[src/rtl/axis_frame_mux.sv]
// AXI4-Stream N:1 frame-aware multiplexer: channel switches only happen on a
// start-of-frame (tuser) boundary, and the output passes through a 2-entry skid buffer.
module axis_frame_mux #(
    parameter int WIDTH      = 32,
    parameter int NUM_IN     = 2,
    parameter bit DROP_UNSEL = 1'b1,
    localparam int SEL_W     = (NUM_IN > 2) ? $clog2(NUM_IN) : 1
) (
    input  logic                    aclk,
    input  logic                    areset,
    input  logic [SEL_W-1:0]        sel,
    input  logic [NUM_IN*WIDTH-1:0] s_axis_tdata,
    input  logic [NUM_IN-1:0]       s_axis_tvalid,
    input  logic [NUM_IN-1:0]       s_axis_tuser,
    input  logic [NUM_IN-1:0]       s_axis_tlast,
    output logic [NUM_IN-1:0]       s_axis_tready,
    output logic [WIDTH-1:0]        m_axis_tdata,
    output logic                    m_axis_tvalid,
    output logic                    m_axis_tuser,
    output logic                    m_axis_tlast,
    input  logic                    m_axis_tready,
    output logic [SEL_W-1:0]        active_ch,
    output logic [15:0]             frame_cnt
);

    typedef enum logic {
        WAIT_SOF,
        PASS
    } state_t;

    localparam int BEAT_W = WIDTH + 2;
    localparam logic [SEL_W:0] NUM_IN_W = NUM_IN[SEL_W:0];

    state_t            state;
    logic [SEL_W-1:0]  req_ch;
    logic              rdy_en;

    logic [BEAT_W-1:0] buf_mem [2];
    logic              wr_ptr;
    logic              rd_ptr;
    logic [1:0]        buf_cnt;

    logic [WIDTH-1:0]  in_data;
    logic              in_valid;
    logic              in_user;
    logic              in_last;
    logic              sel_ok;
    logic              sof_block;
    logic              act_ready;
    logic              accept;
    logic              push;
    logic              pop;

    always_comb begin
        in_data  = '0;
        in_valid = 1'b0;
        in_user  = 1'b0;
        in_last  = 1'b0;
        for (int unsigned i = 0; i < NUM_IN; i++) begin
            if (active_ch == SEL_W'(i)) begin
                in_data  = s_axis_tdata[i*WIDTH +: WIDTH];
                in_valid = s_axis_tvalid[i];
                in_user  = s_axis_tuser[i];
                in_last  = s_axis_tlast[i];
            end
        end
    end

    assign sel_ok = ({1'b0, sel} < NUM_IN_W);

    // A SOF from the old channel while a different one is requested is held
    // off so that the new channel takes over exactly at the frame boundary.
    assign sof_block = (state == PASS) && in_valid && in_user && (req_ch != active_ch);
    assign act_ready = rdy_en && (buf_cnt != 2'd2) && !sof_block;
    assign accept    = in_valid && act_ready;
    assign push      = accept && ((state == PASS) || in_user);
    assign pop       = (buf_cnt != 2'd0) && m_axis_tready;

    always_comb begin
        s_axis_tready = '0;
        for (int unsigned i = 0; i < NUM_IN; i++) begin
            if (active_ch == SEL_W'(i)) begin
                s_axis_tready[i] = act_ready;
            end else begin
                s_axis_tready[i] = rdy_en && DROP_UNSEL;
            end
        end
    end

    always_ff @(posedge aclk or posedge areset) begin
        if (areset) begin
            state     <= WAIT_SOF;
            active_ch <= '0;
            req_ch    <= '0;
            frame_cnt <= '0;
            rdy_en    <= 1'b0;
        end else begin
            rdy_en <= 1'b1;
            if (sel_ok) begin
                req_ch <= sel;
            end
            case (state)
                WAIT_SOF: begin
                    // Hold the channel on the cycle its SOF is taken so the
                    // rest of that frame comes from the same source.
                    if (accept && in_user) begin
                        state     <= PASS;
                        frame_cnt <= frame_cnt + 16'd1;
                    end else begin
                        active_ch <= req_ch;
                    end
                end
                PASS: begin
                    if (sof_block) begin
                        state     <= WAIT_SOF;
                        active_ch <= req_ch;
                    end else if (accept && in_user) begin
                        frame_cnt <= frame_cnt + 16'd1;
                    end
                end
                default: state <= WAIT_SOF;
            endcase
        end
    end

    always_ff @(posedge aclk or posedge areset) begin
        if (areset) begin
            for (int unsigned i = 0; i < 2; i++) begin
                buf_mem[i] <= '0;
            end
            wr_ptr  <= 1'b0;
            rd_ptr  <= 1'b0;
            buf_cnt <= '0;
        end else begin
            if (push) begin
                buf_mem[wr_ptr] <= {in_user, in_last, in_data};
                wr_ptr          <= ~wr_ptr;
            end
            if (pop) begin
                rd_ptr <= ~rd_ptr;
            end
            case ({push, pop})
                2'b10:   buf_cnt <= buf_cnt + 2'd1;
                2'b01:   buf_cnt <= buf_cnt - 2'd1;
                default: buf_cnt <= buf_cnt;
            endcase
        end
    end

    // Head entry only moves on a pop, which keeps the output stable under stall.
    assign m_axis_tvalid = (buf_cnt != 2'd0);
    assign {m_axis_tuser, m_axis_tlast, m_axis_tdata} = buf_mem[rd_ptr];

endmodule
[config.mk]
export PLATFORM = ihp-sg13g2
export DESIGN_NAME = axis_frame_mux
export DESIGN_NICKNAME = d
export VERILOG_FILES = /design/src/rtl/axis_frame_mux.sv
export SDC_FILE = /design/constraint.sdc
export NUM_CORES = 1
export LEC_CHECK = 0
export BUFFER_PORTS_ARGS = -buffer_cell sg13g2_buf_2
export CORE_ASPECT_RATIO = 1.4
export CORE_MARGIN = 30
export CORE_UTILIZATION = 55
export DETAILED_ROUTE_END_ITERATION = 6
export GPL_TIMING_DRIVEN = 0
export HOLD_SLACK_MARGIN = 0.12
export PLACE_DENSITY = 0.79
export SLEW_MARGIN = 5
export SYNTH_ARGS = -nofsm -noshare
export SYNTH_HDL_FRONTEND = slang
export SYNTH_SLANG_ARGS = --single-unit
[constraint.sdc]
create_clock -name aclk -period 5.69 [get_ports aclk]
set_clock_uncertainty 0.2 [all_clocks]
set_input_delay 1.138 -clock aclk [delete_from_list [all_inputs] [get_ports aclk]]
set_output_delay 1.138 -clock aclk [all_outputs]
set_load 0.02 [all_outputs]
# Yosys cells after proc, flatten, opt, wreduce, memory -nomap -nowiden
# Index checks and enable logic that the tools add are counted.
[op_classes] magnitude_cmp=3 add_sub_neg=3 bitwise=5 mux=22 n_eq_ne=7 n_div=0 shift=0 multipliers=0 n_reduce_logical=15
[ops] cell="two-way mux 34 bit" n=4
[ops] cell="bitwise mux 68 bit" n=1
[ops] cell="demux 34 bit (select 1 bit)" n=1
[ops] cell="two-way mux 16 bit" n=2
[ops] cell="two-way mux 32 bit" n=1
[ops] cell="one-hot mux 16 bit (2 select lines)" n=1
[ops] cell="adder 16 x 1 -> 16 bit, second input constant" n=1
[ops] cell="logical AND 1 bit" n=10
[ops] cell="two-way mux 1 bit" n=9
[ops] cell="!= test 2 bit, second input constant" n=3
[ops] cell="greater-or-equal comparator 2 bit, second input constant" n=2
[ops] cell="NOT 1 -> 2 bit" n=2
[ops] cell="one-hot mux 1 bit (2 select lines)" n=2
[ops] cell="one-hot mux 2 bit (2 select lines)" n=1
[ops] cell="nonzero test 2 bit" n=2
[ops] cell="NOT 1 bit" n=3
[ops] cell="adder 2 x 1 -> 2 bit, second input constant" n=1
[ops] cell="== test 2 x 1 -> 1 bit, second input constant" n=1
[ops] cell="== test 2 bit, second input constant" n=1
[ops] cell="< comparator 2 x 1 -> 1 bit, second input constant" n=1
[ops] cell="!= test 2 x 1 -> 1 bit, second input constant" n=1
[ops] cell="AND reduction 2 bit" n=1
[ops] cell="subtractor 2 x 1 -> 2 bit, second input constant" n=1
[ops] cell="zero test 1 bit" n=1
[ops] cell="other kinds (2)" n=2
[totals] romBits=0 ramBits=0 regBits=92 out_inout_bits=54 in_bits=74 mem_count=0 latch_bits=0

# Depth between registers and ports, before layout
# Gate-level depths: netlist (run 1).
[depth] depth_word=11 mapped_depth=8

# Least setup slack after synthesis (run 1)
# OpenSTA, ideal clock, no wires.
[synth_path] path_kind="input to output" from="input port s_axis_tvalid[0]" to="output port s_axis_tready[0]" required_time_ns=4.352 arrival_time_ns=1.697 path_slack_ns=2.655 path_buffers=1 cell_stages=4 cell_sequence="nand3b_1 a221oi_1 buf_4 o21ai_1"
[synth_between] elab_chain_cells=7
[synth_lines] element="start: declaration" line_no="13" rtl="input logic [NUM_IN-1:0] s_axis_tvalid,"
[synth_lines] element="two-way mux 1 bit" line_no="60" rtl="if (active_ch == SEL_W'(i)) begin"
[synth_lines] element="logical AND 1 bit (3 in series)" line_no="73" rtl="assign sof_block = (state == PASS) && in_valid && in_user && (req_ch != active_ch);"
[synth_lines] element="zero test 1 bit" line_no="74" rtl="assign act_ready = rdy_en && (buf_cnt != 2'd2) && !sof_block;"
[synth_lines] element="logical AND 1 bit" line_no="74"
[synth_lines] element="two-way mux 1 bit" line_no="82" rtl="if (active_ch == SEL_W'(i)) begin"
[synth_lines] element="end: declaration" line_no="16" rtl="output logic [NUM_IN-1:0] s_axis_tready,"
# Every way passes these cells.

# Worst setup path in the final report (run 1)
[layout_path] from="input port s_axis_tuser[0]" to="output port s_axis_tready[1]"
[layout_between] elab_chain_cells=6
[layout_lines] element="start: declaration" line_no="14" rtl="input logic [NUM_IN-1:0] s_axis_tuser,"
[layout_lines] element="two-way mux 1 bit" line_no="60"
[layout_lines] element="logical AND 1 bit (2 in series)" line_no="73"
[layout_lines] element="zero test 1 bit" line_no="74"
[layout_lines] element="logical AND 1 bit" line_no="74"
[layout_lines] element="two-way mux 1 bit" line_no="82"
# Every way passes these cells.

==> impl_results.md, run 1 <==
- Initial Utilization: 0.564
- Share of cells above drive strength 1: 0.300
- Pwr/cell area: about 280 nW/um2
- RSZ-0062 raised after global routing: false
- GRT Util Overall: 0.0723
- R2R depth: 7
- CTS sink cnt: 92
- Number of port buffers: 127
- Initial DRC Count: roughly 130
- Grt total ovfl: 0
- Die footprint: roughly 34000 um2
- Tapcells: 0
- Drt via density: around 5.9
- Num CTS Buffers: 17
- Status: complete, but fails checks
- LEAKAGE: 0.355 uW
- Critical Path RT: between 4000 and 5000 ps
- Hold path cells: 1
- Die width: approximately 160 um
- Total Wirelength: about 18000 um
- Filler Cell Count: ~640
- Synth Instances: 340
- Hold Path Class: flip-flop to flip-flop
- Failing checks: max-fanout violations
- Die height: 207 um
- Final Hold Violating Endpoints: 0
- Critical path startpoint category: primary input
- Initial antenna violation count: 0
- Clock latency on the worst-skew pair: 290 ps
- Synth-to-Final Area Change: 28.6%
- Rows: 38
- Placer Congestion: between 0.5 and 0.6
- Layout Nets: 609
- Residual DRC: 0
- IO Pins: 128
- Max FO, Critical Path: 8
- First-pass GRT wire length: around 27000 um
- Fmax achieved: around 310 MHz
- DR WL/cell: roughly 34 um
- Cell variety after synth: 29
- Pin count of the biggest net entering global routing: 17
- Kind of critical path: primary input to output port
- Setup TNS: 0 ps
- CTS tree: built
- Post-CTS Setup Bufs: 0
- Core area: approximately 15000 um2
- Max VDD drop: between 3 and 4 mV
- Hpwl dp: roughly 15000 um
- Antenna cells: 0
- Mapped cell area: around 8400 um2
- Largest area contributor in the netlist: dfrbpq_1
- Root Buffer: buf_8
- Maxcap violations: 0
- Final period utilization: 0.570
- H-tree depth: 4
- TritonRoute pass-1 iters: 4
- Syn_nets: roughly 410
- Worst slew pin tran: approximately 320 ps
- Sequential share of the synthesized area: 0.534
- Vias in the first global route: between 3000 and 4000
- Vias post-DR: approximately 3200
- Syn_area_per_cell: 24.8 um2
- Largest cells by area after synthesis: dfrbpq_1, mux2_1, xnor2_1
- Slew headroom: 0.873
- Max-fanout violation count: 1
- Seq cells post-synth: 92
- Slew Viols, Final: 0
- Min Tclk post-route: about 3200 ps
- CTS clk-pin slew, worst paths: roughly 30 ps
- Setup-failing EPs final: 0
- Ys Warns: 1
- Final ANT Viol Nets: 0
- Arr. time, crit path: 1900 ps
- Top-area cell type share of the netlist area: 0.534
- Hold_ws: ~120 ps
- CP endpoint kind: output port
- Clk buf depth: 2
==> routing by layer <==
layer   track usage  wire length (um)
Metal5            0                 0
Metal4      0.00279               164
Metal3        0.103              7170
Metal2        0.193             10700
==> worst max-delay path, stage by stage <==
cell and delay (ps):
buf_2 70, nand3b_1 140, a221oi_1 200, buf_4 160
o21ai_1 80, buf_2 120
==> cell usage in the layout, fill, tap and decap left out <==
cell,Yosys,layout
and4_1,2,2
mux2_2,1,1
inv_1,6,10
a221oi_1,3,3
xnor2_1,21,21
nor3_1,1,1
mux2_1,137,137
nor2_1,4,4
buf_8,4,5
nand4_1,11,11
nor4_2,2,2
buf_16,6,22
buf_1,9,43
dfrbpq_1,92,92
or3_1,1,1
dlygate4sd3_1,0,15
buf_2,3,130
nand2b_1,4,4
nand3_1,7,7
o21ai_1,5,5
xor2_1,1,1
and3_1,2,2
nand2_1,6,6
nand3b_1,1,1
a21oi_1,2,2
nor4_1,1,1
or2_1,1,1
buf_4,1,1
tiehi,1,1
and2_1,5,5
==> what timing repair did <==
action	in CTS	in global routing
endpoints found under the hold margin	15	0
hold buffers	15	0
resized for setup	0	0
==> per-stage QoR <==
stage / cells / utilization / setup WS, ps / area [um2] / power, uW
3_5_place_dp: 501 / 0.658 / 2460 / 9840 / 2390
3_3_place_gp: 467 / 0.641 / 1990 / 9590 / 2350
4_1_cts: 537 / 0.726 / 2460 / 10900 / 3050
5_1_grt: 537 / 0.726 / 2400 / 10900 / 3160
6_report: 537 / 0.726 / 2450 / 10900 / 3020
2_1_floorplan: 340 / - / 2560 / 8440 / 2050
==> cells in the mapped netlist <==
| library cell | instances |
|---|---|
| buf_1 | 9 |
| and4_1 | 2 |
| or3_1 | 1 |
| xor2_1 | 1 |
| nand4_1 | 11 |
| and2_1 | 5 |
| nor4_1 | 1 |
| mux2_2 | 1 |
| buf_2 | 3 |
| nor4_2 | 2 |
| a21oi_1 | 2 |
| o21ai_1 | 5 |
| tiehi | 1 |
| a221oi_1 | 3 |
| nand3_1 | 7 |
| dfrbpq_1 | 92 |
| buf_16 | 6 |
| and3_1 | 2 |
| nor3_1 | 1 |
| nand2b_1 | 4 |
| or2_1 | 1 |
| mux2_1 | 137 |
| buf_4 | 1 |
| buf_8 | 4 |
| nand3b_1 | 1 |
| xnor2_1 | 21 |
| nand2_1 | 6 |
| inv_1 | 6 |
| nor2_1 | 4 |
==> registers in the layout (all words and copies together), names as in the netlist <==
| signal | cells |
|---|---|
| active_ch | 1 |
| frame_cnt | 16 |
| buf_cnt | 2 |
| req_ch | 1 |
| buf_mem | 68 |
| rdy_en | 1 |
| state | 1 |
| wr_ptr | 1 |
| rd_ptr | 1 |
==> area by class of cell <==
| cell class | instances | area [um2] | share of cell area |
|---|---|---|---|
| repair buffers | 176 | 1640 | 0.151 |
| flip-flops and latches | 92 | 4510 | 0.415 |
| clock buffers | 17 | 749 | 0.0690 |
| tie cells | 1 | 7.26 | 0.000668 |
| clock inverters | 4 | 21.8 | 0.00201 |
| plain buffers | 23 | 474 | 0.0436 |
| inverters | 6 | 32.7 | 0.00301 |
| multi-input cells | 218 | 3420 | 0.315 |
==> path summary, 6_finish.rpt <==
check	startpoint	end	slack, ps
max reg2reg	active_ch$_DFFE_PP0P_	buf_mem[32]$_DFFE_PP0P_	3830
min	buf_mem[32]$_DFFE_PP0P_	buf_mem[32]$_DFFE_PP0P_	120
min in group asynchronous	areset	buf_mem[63]$_DFFE_PP0P_	1150
max in group asynchronous	areset	buf_mem[47]$_DFFE_PP0P_	3800
min reg2reg	buf_mem[32]$_DFFE_PP0P_	buf_mem[32]$_DFFE_PP0P_	120
max	s_axis_tuser[0]	s_axis_tready[1]	2450
==> report_power, final <==
| group | internal (uW) | switching (uW) | total, uW |
|---|---|---|---|
| Sequential | 1250 | 98.8 | 1350 |
| Clock | 422 | 191 | 613 |
| Combinational | 591 | 462 | 1050 |
==> cells by family (layout without fill, tap and decap cells) <==
kind of cell / after synthesis / in the layout / share of synthesized area
AND/OR/NAND/NOR: 48 / 48 / 0.0580
XOR/XNOR: 22 / 22 / 0.0378
flip-flops: 92 / 92 / 0.534
AO/OA/AOI/OAI: 10 / 10 / 0.0127
buffers and inverters: 29 / 226 / 0.0600
other: 1 / 1 / 0.000860
multiplexers: 138 / 138 / 0.297
Note: power is estimated with default switching activity, not from simulation.
==> run 2, diff against run 1 <==
--- a/config.mk
+++ b/config.mk
@@ -8,11 +8,11 @@
 export BUFFER_PORTS_ARGS = -buffer_cell sg13g2_buf_2
 export CORE_ASPECT_RATIO = 1.4
 export CORE_MARGIN = 30
-export CORE_UTILIZATION = 55
+export CORE_UTILIZATION = 49
 export DETAILED_ROUTE_END_ITERATION = 6
 export GPL_TIMING_DRIVEN = 0
 export HOLD_SLACK_MARGIN = 0.12
-export PLACE_DENSITY = 0.79
+export PLACE_DENSITY = 0.74
 export SLEW_MARGIN = 5
 export SYNTH_ARGS = -nofsm -noshare
 export SYNTH_HDL_FRONTEND = slang
==> constraint.sdc (replaced) <==
create_clock -name aclk -period 2.8 [get_ports aclk]
set_clock_uncertainty 0.2 [all_clocks]
set_input_delay 0.56 -clock aclk [delete_from_list [all_inputs] [get_ports aclk]]
set_output_delay 0.56 -clock aclk [all_outputs]
set_load 0.02 [all_outputs]
==> run 2 against run 1 <==
Effect of this change: the flow still finishes with violations (max-fanout violations); count of clock-buffer cells in the layout stayed put; setup slack got worse by 2000 ps; sequential power is 100% higher; non-clock buffer count down 3.
==> impl_results.md, run 2 (synthesized netlist as in run 1, its figures left out) <==
- Status: complete, but fails checks (unchanged)
- Failing checks: max-fanout violations (unchanged)
- Arr. time, crit path: 1610 ps (was 1900 ps)
- Max FO, Critical Path: 8 (unchanged)
- Min-delay src: buf_mem[2]$_DFFE_PP0P_ (was buf_mem[32]$_DFFE_PP0P_)
- CTS clk-pin slew, worst paths: 30 ps (about the same)
- Clock latency on the worst-skew pair: 290 ps (about the same)
- Hold path cells: 1 (unchanged)
- TritonRoute pass-1 iters: 4 (unchanged)
- Critical path startpoint category: flip-flop (was primary input)
- Setup-failing EPs final: 0 (unchanged)
- Hold Path Class: flip-flop to flip-flop (unchanged)
- Overall power consumption: 6120 uW (was 3020 uW)
- Hold_ws: 115 ps (was 116 ps)
- R2R depth: 9 (was 7)
- Min Tclk post-route: between 2000 and 2500 ps
- Drt via density: 5.96 (was 5.90)
- Fmax achieved: between 400 and 500 MHz
- CTS sink cnt: 92 (unchanged)
- Placer Congestion: 0.561 (was 0.558)
- Antenna cells: 0 (unchanged)
- Total Wirelength: 18400 um (was 18000 um)
- Slew headroom: 0.889 (was 0.873)
- R2R Path End: frame_cnt[6]$_DFFE_PP0P_ (was buf_mem[32]$_DFFE_PP0P_)
- Clk buf depth: 2 (unchanged)
- Pin count of the biggest net entering global routing: 17 (unchanged)
- Share of cells above drive strength 1: 0.301 (was 0.300)
- Number of port buffers: 127 (unchanged)
- Metal3 WL post-DR: 7470 um (was 7170 um)
- First-pass GRT wire length: 26900 um (was 26800 um)
- Pwr/cell area: 566 nW/um2 (was 278 nW/um2)
- Final period utilization: 0.847
- Grt total ovfl: 0 (unchanged)
- DR WL/cell: 34.4 um (was 33.6 um)
- Commonest non-fill, non-tap cell in the layout: mux2_1 (unchanged)
- Initial Utilization: 0.493 (was 0.564)
- Largest registers: buf_mem: 68 flops, frame_cnt: 16 flops, buf_cnt: 2 flops (unchanged)
- Final ANT Viol Nets: 0 (unchanged)
- Synth-to-Final Area Change: 28.1% (was 28.6%)
- Final Hold Violating Endpoints: 0 (unchanged)
- Area after DPL: 9830 um2 (was 9840 um2)
- FF-to-FF Start: active_ch$_DFFE_PP0P_ (unchanged)
- Root Buffer: buf_8 (unchanged)
- R2R setup slack: 970 ps (was 3830 ps)
- Worst slew pin tran: 278 ps (was 318 ps)
- Die height: 215 um (was 207 um)
- Most frequent cells in the layout: mux2_1, buf_2, dfrbpq_1 (unchanged)
- IO Pins: 128 (unchanged)
- Core area: 17100 um2 (was 15000 um2)
- Num CTS Buffers: 17 (unchanged)
- Hpwl dp: 14800 um (was 14500 um)
- Slew Viols, Final: 0 (unchanged)
- Die width: 171 um (was 165 um)
- CTS tree: built (unchanged)
- Metal4 wire len: 330 um (was 164 um)
- Vias in the first global route: 3575 (was 3531)
- Vias post-DR: 3180 (was 3166)
- LEAKAGE: 0.489 uW (was 0.355 uW)
- Die footprint: 36800 um2 (was 34000 um2)
- Layout Nets: 606 (was 609)
- Largest Register: buf_mem (unchanged)
- Max VDD drop: 12.8 mV (was 3.53 mV)
- Setup TNS: 0 ps (unchanged)
- GRT Util Overall: 0.0682 (was 0.0723)
- Filler Cell Count: 814 (was 635)
- Worst-case hold path end point: buf_mem[2]$_DFFE_PP0P_ (was buf_mem[32]$_DFFE_PP0P_)
- Kind of critical path: flip-flop to output port (was primary input to output port)
- Max-fanout violation count: 1 (unchanged)
- Initial DRC Count: 134 (was 133)
- H-tree depth: 4 (unchanged)
- Residual DRC: 0 (unchanged)
- Maxcap violations: 0 (unchanged)
- RSZ-0062 raised after global routing: false (unchanged)
- Initial antenna violation count: 0 (unchanged)
- Wire length on Metal2: 10600 um (was 10700 um)
- Tapcells: 0 (unchanged)
- Critical Path RT: 2040 ps (was 4350 ps)
- Number of flip-flops in the largest register: 68 (unchanged)
- Rows: 41 (was 38)
- Post_cts resized: 0 (unchanged)
- Design area: 10800 um2 (was 10900 um2)
- CP endpoint kind: output port (unchanged)
## run 2: cell count changes in the layout (fill, tap and decap cells not counted)
cell / delta
buf_1: -1
dlygate4sd3_1: -2
## run 2: critical path: stages, from the launching register on
cell and delay (ps):
dfrbpq_1 200, buf_8 90, buf_2 80, buf_1 210
buf_1 190, buf_1 260, nand2b_1 130, o21ai_1 50
buf_2 110
## run 2: worst max-delay path by stage
stage	from	end	slack (ps)	cells after the start
after detailed placement	s_axis_tuser[0]	frame_cnt[6]$_DFFE_PP0P_	640	9
after global placement	areset	buf_mem[58]$_DFFE_PP0P_	-370	2
final	active_ch$_DFFE_PP0P_	s_axis_tready[1]	430	8
after CTS	active_ch$_DFFE_PP0P_	s_axis_tready[1]	360	8
after global routing	active_ch$_DFFE_PP0P_	s_axis_tready[1]	290	8
after floorplan	areset	active_ch$_DFFE_PP0P_	240	1
## run 2: layout make-up
type | instances | area (um2) | share of cell area
Sequential cell | 92 | 4510 | 0.417
Multi-Input combinational cell | 218 | 3420 | 0.316
Timing Repair Buffer | 173 | 1600 | 0.148
Clock buffer | 17 | 749 | 0.0693
Buffer | 23 | 474 | 0.0438
Inverter | 6 | 32.7 | 0.00302
Clock inverter | 4 | 21.8 | 0.00201
Tie cell | 1 | 7.26 | 0.000671
## run 2: power by group
group	total, uW	internal, uW	switching (uW)
Sequential	2740	2550	189
Combinational	2130	1190	948
Clock	1250	858	392
Total	6120	4590	1530
## run 2: routing by layer
metal,GRT usage,vias up,part of all wire
Metal5,0,-,0
Metal3,0.101,34,0.41
Metal1,-,1689,-
Metal4,0,0,0.018
Metal2,0.180,1457,0.58
## run 2: per-stage QoR
step                      setup WS [ps]  cells  utilization
final                               427    534        0.632
after global routing                288    534        0.632
after CTS                           361    534        0.632
after detailed placement            645    500        0.575
after global placement             -369    467        0.561
after floorplan                     244    340            -
## run 2: what timing repair did
action / in CTS / in global routing
setup buffers: 0 / 0
hold buffers: 13 / 0
hold endpoints to repair: 13 / 0
==> run 3, diff against run 2 <==
--- a/config.mk
+++ b/config.mk
@@ -8,11 +8,11 @@
 export BUFFER_PORTS_ARGS = -buffer_cell sg13g2_buf_2
 export CORE_ASPECT_RATIO = 1.4
 export CORE_MARGIN = 30
-export CORE_UTILIZATION = 49
+export CORE_UTILIZATION = 54
 export DETAILED_ROUTE_END_ITERATION = 6
 export GPL_TIMING_DRIVEN = 0
 export HOLD_SLACK_MARGIN = 0.12
-export PLACE_DENSITY = 0.74
+export PLACE_DENSITY = 0.78
 export SLEW_MARGIN = 5
 export SYNTH_ARGS = -nofsm -noshare
 export SYNTH_HDL_FRONTEND = slang
==> constraint.sdc (replaced) <==
create_clock -name aclk -period 2.3 [get_ports aclk]
set_clock_uncertainty 0.2 [all_clocks]
set_input_delay 0.46 -clock aclk [delete_from_list [all_inputs] [get_ports aclk]]
set_output_delay 0.46 -clock aclk [all_outputs]
set_load 0.02 [all_outputs]
==> run 3 against run 2 <==
Effect of this change: the flow still finishes with violations (max-fanout violations); wire length down 0.90%; die area shrank 6.4%; via count up 3.3%; clock power up 22%.
==> impl_results.md, run 3 (synthesized netlist as in run 1, its figures left out) <==
- Status: complete, but fails checks (unchanged)
- Failing checks: max-fanout violations (unchanged)
- Arr. time, crit path: 1460 ps (was 1610 ps)
- Placer Congestion: 0.574 (was 0.561)
- Min-delay src: buf_mem[2]$_DFFE_PP0P_ (unchanged)
- Grt total ovfl: 0 (unchanged)
- Initial antenna violation count: 0 (unchanged)
- Finished Layout Cells: 540 (was 534)
- Critical Path RT: 1640 ps (was 2040 ps)
- Placed cell count: 500 (unchanged)
- Layout Nets: 612 (was 606)
- Clock latency on the worst-skew pair: 300 ps (was 290 ps)
- Max-fanout violation count: 1 (unchanged)
- Slew headroom: 0.888 (was 0.889)
- Vias in the first global route: 3552 (was 3575)
- Hold path cells: 1 (unchanged)
- LEAKAGE: 0.389 uW (was 0.489 uW)
- Setup-failing EPs final: 0 (unchanged)
- Antenna cells: 0 (unchanged)
- Die height: 208 um (was 215 um)
- Worst setup margin: 185 ps (was 427 ps)
- Pwr/cell area: 687 nW/um2 (was 566 nW/um2)
- Min Tclk post-route: about 2100 ps
- Most frequent cells in the layout: mux2_1, buf_2, dfrbpq_1 (unchanged)
- Setup TNS: 0 ps (unchanged)
- Num CTS Buffers: 17 (unchanged)
- Final Hold Violating Endpoints: 0 (unchanged)
- CTS tree: built (unchanged)
- Max FO, Critical Path: 8 (unchanged)
- Vias post-DR: 3285 (was 3180)
- Number of port buffers: 127 (unchanged)
- Critical path startpoint category: flip-flop (unchanged)
- Final ANT Viol Nets: 0 (unchanged)
- Number of flip-flops in the largest register: 68 (unchanged)
- Hold Path Class: flip-flop to flip-flop (unchanged)
- Share of cells above drive strength 1: 0.304 (was 0.301)
- Maxcap violations: 0 (unchanged)
- IO Pins: 128 (unchanged)
- Post-CTS Setup Bufs: 0 (unchanged)
- CTS clk-pin slew, worst paths: 30 ps (about the same)
- Rows: 39 (was 41)
- RSZ-0062 raised after global routing: false (unchanged)
- TritonRoute pass-1 iters: 4 (unchanged)
- Largest Register: buf_mem (unchanged)
- Slew Viols, Final: 0 (unchanged)
- Fmax achieved: around 470 MHz
- R2R depth: 9 (unchanged)
- CP endpoint kind: output port (unchanged)
- Synth-to-Final Area Change: 29.4% (was 28.1%)
- Hpwl dp: 14500 um (was 14800 um)
- Largest registers: buf_mem: 68 flops, frame_cnt: 16 flops, buf_cnt: 2 flops (unchanged)
- Kind of critical path: flip-flop to output port (unchanged)
- Core area: 15500 um2 (was 17100 um2)
- Initial Utilization: 0.545 (was 0.493)
- Initial DRC Count: 149 (was 134)
- H-tree depth: 4 (unchanged)
- Die width: 166 um (was 171 um)
- Root Buffer: buf_8 (unchanged)
- Commonest non-fill, non-tap cell in the layout: mux2_1 (unchanged)
- DR WL/cell: 33.7 um (was 34.4 um)
- Pin count of the biggest net entering global routing: 17 (unchanged)
- First-pass GRT wire length: 26700 um (was 26900 um)
- Setup crit start: rd_ptr$_DFFE_PP0P_ (was active_ch$_DFFE_PP0P_)
- Tapcells: 0 (unchanged)
- Drt via density: 6.08 (was 5.96)
- Clk buf depth: 2 (unchanged)
- Die footprint: 34500 um2 (was 36800 um2)
- Total Wirelength: 18200 um (was 18400 um)
- CTS sink cnt: 92 (unchanged)
- Final period utilization: 0.920
- Max VDD drop: 4.37 mV (was 12.8 mV)
- GRT Util Overall: 0.0715 (was 0.0682)
- FF-to-FF Start: active_ch$_DFFE_PP0P_ (unchanged)
- Residual DRC: 0 (unchanged)
- Dpl ws: 225 ps (was 645 ps)
- Worst slew pin tran: 282 ps (was 278 ps)
==> run 3: cell count changes in the layout (fill, tap and decap cells not counted) <==
cell,previous run,this run
buf_1,42,40
buf_2,130,132
dlygate4sd3_1,13,19
inv_1,10,9
inv_2,0,1
==> run 3: path summary, 6_finish.rpt <==
kind,to,slack (ps)
max reg2reg,frame_cnt[6]$_DFFE_PP0P_,470
min reg2reg,buf_mem[2]$_DFFE_PP0P_,120
min,buf_mem[2]$_DFFE_PP0P_,120
max in group asynchronous,frame_cnt[11]$_DFFE_PP0P_,1120
max,m_axis_tdata[4],180
min in group asynchronous,buf_mem[49]$_DFFE_PP0P_,470
==> run 3: repair_timing <==
action                                  CTS  global route
endpoints found under the setup margin    2             2
cloned                                    0             0
hold buffers                             19             0
hold endpoints to repair                 19             0
gates resized for setup                   1             1
==> run 3: cell type report <==
class / instances / area (um2)
sequential: 92 / 4510
timing repair buffer: 179 / 1710
fill: 663 / 4580
clock buffer: 17 / 749
clock inverter: 4 / 21.8
inverter: 6 / 34.5
tie: 1 / 7.26
buffer: 23 / 474
multi-input combinational: 218 / 3420
==> run 3: critical path, cell delays in order (launching register included) <==
cell	delay [ps]
dfrbpq_1	170
buf_1	190
buf_1	200
buf_1	270
mux2_1	220
buf_2	110
==> run 3: stage by stage <==
| step | area (um2) | power, uW | util | hold slack, ps |
|---|---|---|---|---|
| after floorplan | 8440 | 5070 | - | 98.6 |
| after global placement | 9600 | 5810 | 0.619 | 73.7 |
| after detailed placement | 9840 | 5930 | 0.635 | 77.5 |
| after CTS | 10900 | 7570 | 0.705 | 120 |
| after global routing | 10900 | 7830 | 0.705 | 127 |
| final | 10900 | 7510 | 0.705 | 116 |
==> run 3: per-layer routing <==
metal	wire, um	share of wire	GRT usage
Metal5	0	0	0
Metal4	399	0.022	0.00292
Metal3	7700	0.42	0.108
Metal2	10100	0.55	0.186
==> run 3: power by group <==
| group | total, uW | switching, uW | internal (uW) |
|---|---|---|---|
| combinational | 2650 | 1170 | 1480 |
| sequential | 3340 | 234 | 3100 |
| clock | 1520 | 474 | 1050 |
| total | 7510 | 1880 | 5620 |
